## config.mk

```make
export PLATFORM = ihp-sg13g2
export DESIGN_NAME = reg_scoreboard_file
export DESIGN_NICKNAME = d
export VERILOG_FILES = /design/src/rtl/reg_scoreboard_file.sv
export SDC_FILE = /design/constraint.sdc
export NUM_CORES = 2
export LEC_CHECK = 0
export BUFFER_PORTS_ARGS = -buffer_cell sg13g2_buf_4
export CAP_MARGIN = 20
export CORE_ASPECT_RATIO = 0.7
export CORE_UTILIZATION = 55
export CTS_BUF_LIST = sg13g2_buf_2 sg13g2_buf_4 sg13g2_buf_8
export CTS_CLUSTER_DIAMETER = 80
export DETAILED_ROUTE_END_ITERATION = 12
export GPL_TIMING_DRIVEN = 0
export HOLD_SLACK_MARGIN = 0.03
export MAX_ROUTING_LAYER = Metal4
export PLACE_DENSITY = 0.73
export SKIP_LAST_GASP = 1
export SYNTH_ARGS = -nofsm -noshare
export SYNTH_HDL_FRONTEND = slang
export SYNTH_SLANG_ARGS = --single-unit
```

## constraint.sdc

```tcl
create_clock -name clk -period 1.83 [get_ports clk]
set_input_delay 0.183 -clock clk [delete_from_list [all_inputs] [get_ports clk]]
set_output_delay 0.183 -clock clk [all_outputs]
set_load 0.01 [all_outputs]
```

## src/rtl/reg_scoreboard_file.sv

```systemverilog
// Issue-stage register file with in-use scoreboard: hazard check, reservation, registered operands.
// Optional macro WB_BYPASS_EN forwards same-cycle write-back data to sources instead of stalling.
module reg_scoreboard_file #(
  parameter int NUM_REGS = 16,
  parameter int ADDR_W   = 4,
  parameter int DATA_W   = 64
) (
  input  logic                clk,
  input  logic                reset_n,
  input  logic                iss_valid,
  output logic                iss_ready,
  input  logic [ADDR_W-1:0]   iss_src1,
  input  logic                iss_src1_vld,
  input  logic [ADDR_W-1:0]   iss_src2,
  input  logic                iss_src2_vld,
  input  logic [ADDR_W-1:0]   iss_dst,
  input  logic                iss_dst_vld,
  input  logic [ADDR_W-1:0]   iss_dst2,
  input  logic                iss_dst2_vld,
  output logic                op_valid,
  input  logic                op_ready,
  output logic [DATA_W-1:0]   op_src1_data,
  output logic [DATA_W-1:0]   op_src2_data,
  input  logic                wb_valid,
  input  logic [ADDR_W-1:0]   wb_dst,
  input  logic                wb_dst_vld,
  input  logic [DATA_W-1:0]   wb_data,
  input  logic [ADDR_W-1:0]   wb_dst2,
  input  logic                wb_dst2_vld,
  input  logic [DATA_W-1:0]   wb_data2,
  output logic [NUM_REGS-1:0] busy_map,
  output logic                wb_err
);

  logic [DATA_W-1:0]   regFile [NUM_REGS];
  logic [NUM_REGS-1:0] busy;
  logic                opValidQ;
  logic [DATA_W-1:0]   opSrc1Q, opSrc2Q;
  logic                wbErrQ;

  logic                wbDstHit, wbDst2Hit;
  logic [NUM_REGS-1:0] wbClr, issSet;
  logic                src1Busy, src2Busy, hazard, fire, wbErrSet;
  logic [DATA_W-1:0]   src1Val, src2Val;

  assign wbDstHit  = wb_valid & wb_dst_vld;
  assign wbDst2Hit = wb_valid & wb_dst2_vld;
  assign wbClr     = (wbDstHit  ? (NUM_REGS'(1) << wb_dst)  : '0)
                   | (wbDst2Hit ? (NUM_REGS'(1) << wb_dst2) : '0);
  assign issSet    = (iss_dst_vld  ? (NUM_REGS'(1) << iss_dst)  : '0)
                   | (iss_dst2_vld ? (NUM_REGS'(1) << iss_dst2) : '0);

`ifdef WB_BYPASS_EN
  // A source being released this cycle is satisfied by the forwarded result.
  assign src1Busy = busy[iss_src1] & ~wbClr[iss_src1];
  assign src2Busy = busy[iss_src2] & ~wbClr[iss_src2];
`else
  assign src1Busy = busy[iss_src1];
  assign src2Busy = busy[iss_src2];
`endif

  assign hazard = (iss_src1_vld & src1Busy) | (iss_src2_vld & src2Busy)
                | (iss_dst_vld & busy[iss_dst]) | (iss_dst2_vld & busy[iss_dst2]);
  assign iss_ready = ~hazard & (~opValidQ | op_ready);
  assign fire      = iss_valid & iss_ready;
  assign wbErrSet  = (wbDstHit & ~busy[wb_dst]) | (wbDst2Hit & ~busy[wb_dst2]);

  function automatic logic [DATA_W-1:0] readOperand(input logic [ADDR_W-1:0] idx,
                                                    input logic vld);
    logic [DATA_W-1:0] val;
    val = regFile[idx];
`ifdef WB_BYPASS_EN
    if (wbDst2Hit && wb_dst2 == idx) val = wb_data2;
    if (wbDstHit && wb_dst == idx)   val = wb_data;
`endif
    return vld ? val : '0;
  endfunction

  assign src1Val = readOperand(iss_src1, iss_src1_vld);
  assign src2Val = readOperand(iss_src2, iss_src2_vld);

  always_ff @(posedge clk) begin
    if (!reset_n) begin
      for (int i = 0; i < NUM_REGS; i++) regFile[i] <= '0;
      busy     <= '0;
      opValidQ <= 1'b0;
      opSrc1Q  <= '0;
      opSrc2Q  <= '0;
      wbErrQ   <= 1'b0;
    end else begin
      // Reservation is applied after release so a same-edge reserve wins.
      busy   <= (busy & ~wbClr) | (fire ? issSet : '0);
      wbErrQ <= wbErrQ | wbErrSet;
      if (wbDst2Hit) regFile[wb_dst2] <= wb_data2;
      if (wbDstHit)  regFile[wb_dst]  <= wb_data;
      if (fire) begin
        opValidQ <= 1'b1;
        opSrc1Q  <= src1Val;
        opSrc2Q  <= src2Val;
      end else if (op_ready) begin
        opValidQ <= 1'b0;
      end
    end
  end

  assign op_valid     = opValidQ;
  assign op_src1_data = opSrc1Q;
  assign op_src2_data = opSrc2Q;
  assign busy_map     = busy;
  assign wb_err       = wbErrQ;

endmodule
```

==> out/results.tsv <==
metric	value	unit
cts_tree	built	
track_usage	35.57	%
drtAntennaViolNets	0	
vias_per_cell	8.103	
power_density	385.2	nW/um^2
die_w	628.6	um
synth_top_area_share	42.25	%
drive_gt1_share	10.10	%
crit_arrival	2.58	ns
num_rows	109	
grt_max_degree	17	
hold_slack	0.1898	ns
h-tree-depth	5	
nFillCells	11600	
fin_crit_sh	117.6	%
cp_max_fo	8	
yosysWarningCount	1	
synth_area_leaders	dfrbpq_1 (42%), mux4_1 (19%), a22oi_1 (5.2%)	
drv_slew	0	
cp-end-kind	flip-flop	
violations	fanout limit, setup timing	
required	2.26	ns
drv_fanout	4	
cts-buffers-inserted	196	
setup_viol	642	
seqCellArea	57350	sq um
start_util	55.50	%
drv_cap	0	
synthCells	7662	
fin_crit	2.152	ns
die_h	450.5	um
synthFlopType	dfrbpq_1	
ys_seq_area_share	42.25	%
cts.sinks	1170	
wl_per_cell	58.11	um
first_pass_iters	13	
timing.final.ws_setup	-0.3218	ns
drc	0	
grt_pass1_vias	73560	
fin_skew	0.04547	ns
grt_first_pass_wirelength	775.9	mm
max-clock-path-buffers	4	
area_growth	19.45	%
finalHoldViolCount	0	
die-area	283200	sq um
status	finished with violations	
peakVddDrop	16.33	mV
r2r_setup_slack	-0.23	ns
synthesis.area	135700	sq um
ys_ff_latch	1170	
avgSynthCellArea	17.71	sq um
insertion_delay	0.55	ns
final_nets	10360	
taps	0	
multi_input_area	65220	sq um
antenna_found_initial	9	
vias	82870	
tightest_slew	0.9863	ns
wl	594.3	mm
hold_path.class	in -> reg	
crit_type	in -> reg	
core_area	244400	sq um
grt_setup_unrepaired	yes	
synthDistinctLibCells	28	
cp-start-kind	input pin	
post-route-util	66.30	%
drt_iter0_markers	15470	
gr-total-overflow	0	
cts-root-buf	buf_8	
leakage	6157	nW
synth_area_leader_cell	dfrbpq_1	
hpwlAfterDp	453.8	mm
gp_congestion	0.7674	
slew_headroom	60.66	%
max_clock_freq	464.7	MHz
path_clk_slew	0.04	ns
io_buffer_count	154	
io_pins	310	
[routing by layer]
metal | routed length, um | vias up | global-route usage, %
Metal4 | 96910 | 0 | 5.152
Metal2 | 188200 | 39130 | 48.83
Metal1 | - | 32690 | -
Metal5 | 0 | - | -
Metal3 | 309200 | 11050 | 49.31
[layout by cell type (no fill, tap or decap), drive strengths merged]
master / instances
nand2b: 15
buf: 2289
antennanp: 12
dfrbpq: 1170
nor2b: 455
or2: 11
and2: 148
and3: 2
a221oi: 193
inv: 651
nand2: 929
mux2: 269
o21ai: 656
nand3: 6
tiehi: 1170
dlygate4sd3: 150
nor3: 329
or3: 4
nand3b: 3
nand4: 14
nor4: 1
a22oi: 655
mux4: 659
a21oi: 210
nor2: 226
[what timing repair did]
| action | CTS | global route |
|---|---|---|
| pin swaps | 4 | 9 |
| hold buffers | 142 | 8 |
| hold endpoints to repair | 520 | 15 |
| gates resized for setup | 235 | 125 |
| cloned | 0 | 0 |
| setup buffers | 44 | 39 |
| endpoints found under the setup margin | 541 | 557 |
[cells by family after synthesis]
family / after synthesis / share of synthesized area (%)
flops: 1170 / 42.25
mux: 928 / 22.11
other cells: 1 / 0.005350
simple gates: 2143 / 12.84
compound gates: 1714 / 13.10
buf+inv: 1706 / 9.695
[power breakdown]
group	internal [mW]	switching, mW
clock network	8.45	7.76
logic	4.02	5.52
registers	35.9	0.746
[metrics by stage]
step | TNS [ns] | power [mW] | cell area, sq um | instances | worst slack [ns]
finish | -77.78 | 62.43 | 162100 | 10230 | -0.3218
floorplan | 0 | 41.70 | 144200 | 8831 | 0.1690
detailed placement | -643.89 | 45.03 | 152300 | 9796 | -1.424
CTS | -6.538 | 60.67 | 161200 | 10190 | -0.1256
global route | -26.84 | 62.68 | 162000 | 10220 | -0.3603
global placement | -57.51 | 44.22 | 146400 | 8985 | -0.5726
[synth_stat cells, types with 210 or more instances]
cell         n
dfrbpq_1  1170
nand2_1    928
mux4_1     659
o21ai_1    656
a22oi_1    655
inv_1      647
buf_1      597
nor2b_1    455
buf_2      339
nor3_1     329
mux2_1     269
nor2_1     226
a21oi_1    210
[flip-flops by register name, indices dropped and copies added (netlist names)]
name,cells
op_src2_data,64
regFile,1024
wb_err,1
op_src1_data,64
op_valid,1
busy_map,16
[final timing paths]
path / cells past startpoint / from / to
min: 7 / reset_n / regFile[11][63]
max: 9 / iss_src2[0] / op_src2_data[62]
min reg2reg: 2 / regFile[10][62] / regFile[10][62]
max reg2reg: 15 / busy_map[12] / op_src1_data[56]
[worst max-delay path: stages]
cell and delay, ns:
buf_2 0.17, buf_2 0.38, buf_1 0.29, buf_2 0.26, buf_2 0.24, buf_2 0.35
mux4_1 0.43, nor2b_1 0.12, mux2_1 0.12
[layout make-up]
| class | instances | share of cell area (%) |
|---|---|---|
| Tie cell | 1170 | 5.239 |
| Buffer | 1037 | 5.799 |
| Timing Repair Buffer | 1193 | 8.062 |
| Multi-Input combinational cell | 4785 | 40.24 |
| Sequential cell | 1170 | 35.38 |
| Clock inverter | 4 | 0.01567 |
| Clock buffer | 209 | 3.042 |
| Antenna cell | 12 | 0.04030 |
| Inverter | 647 | 2.173 |
(Power assumes the default switching activity.)
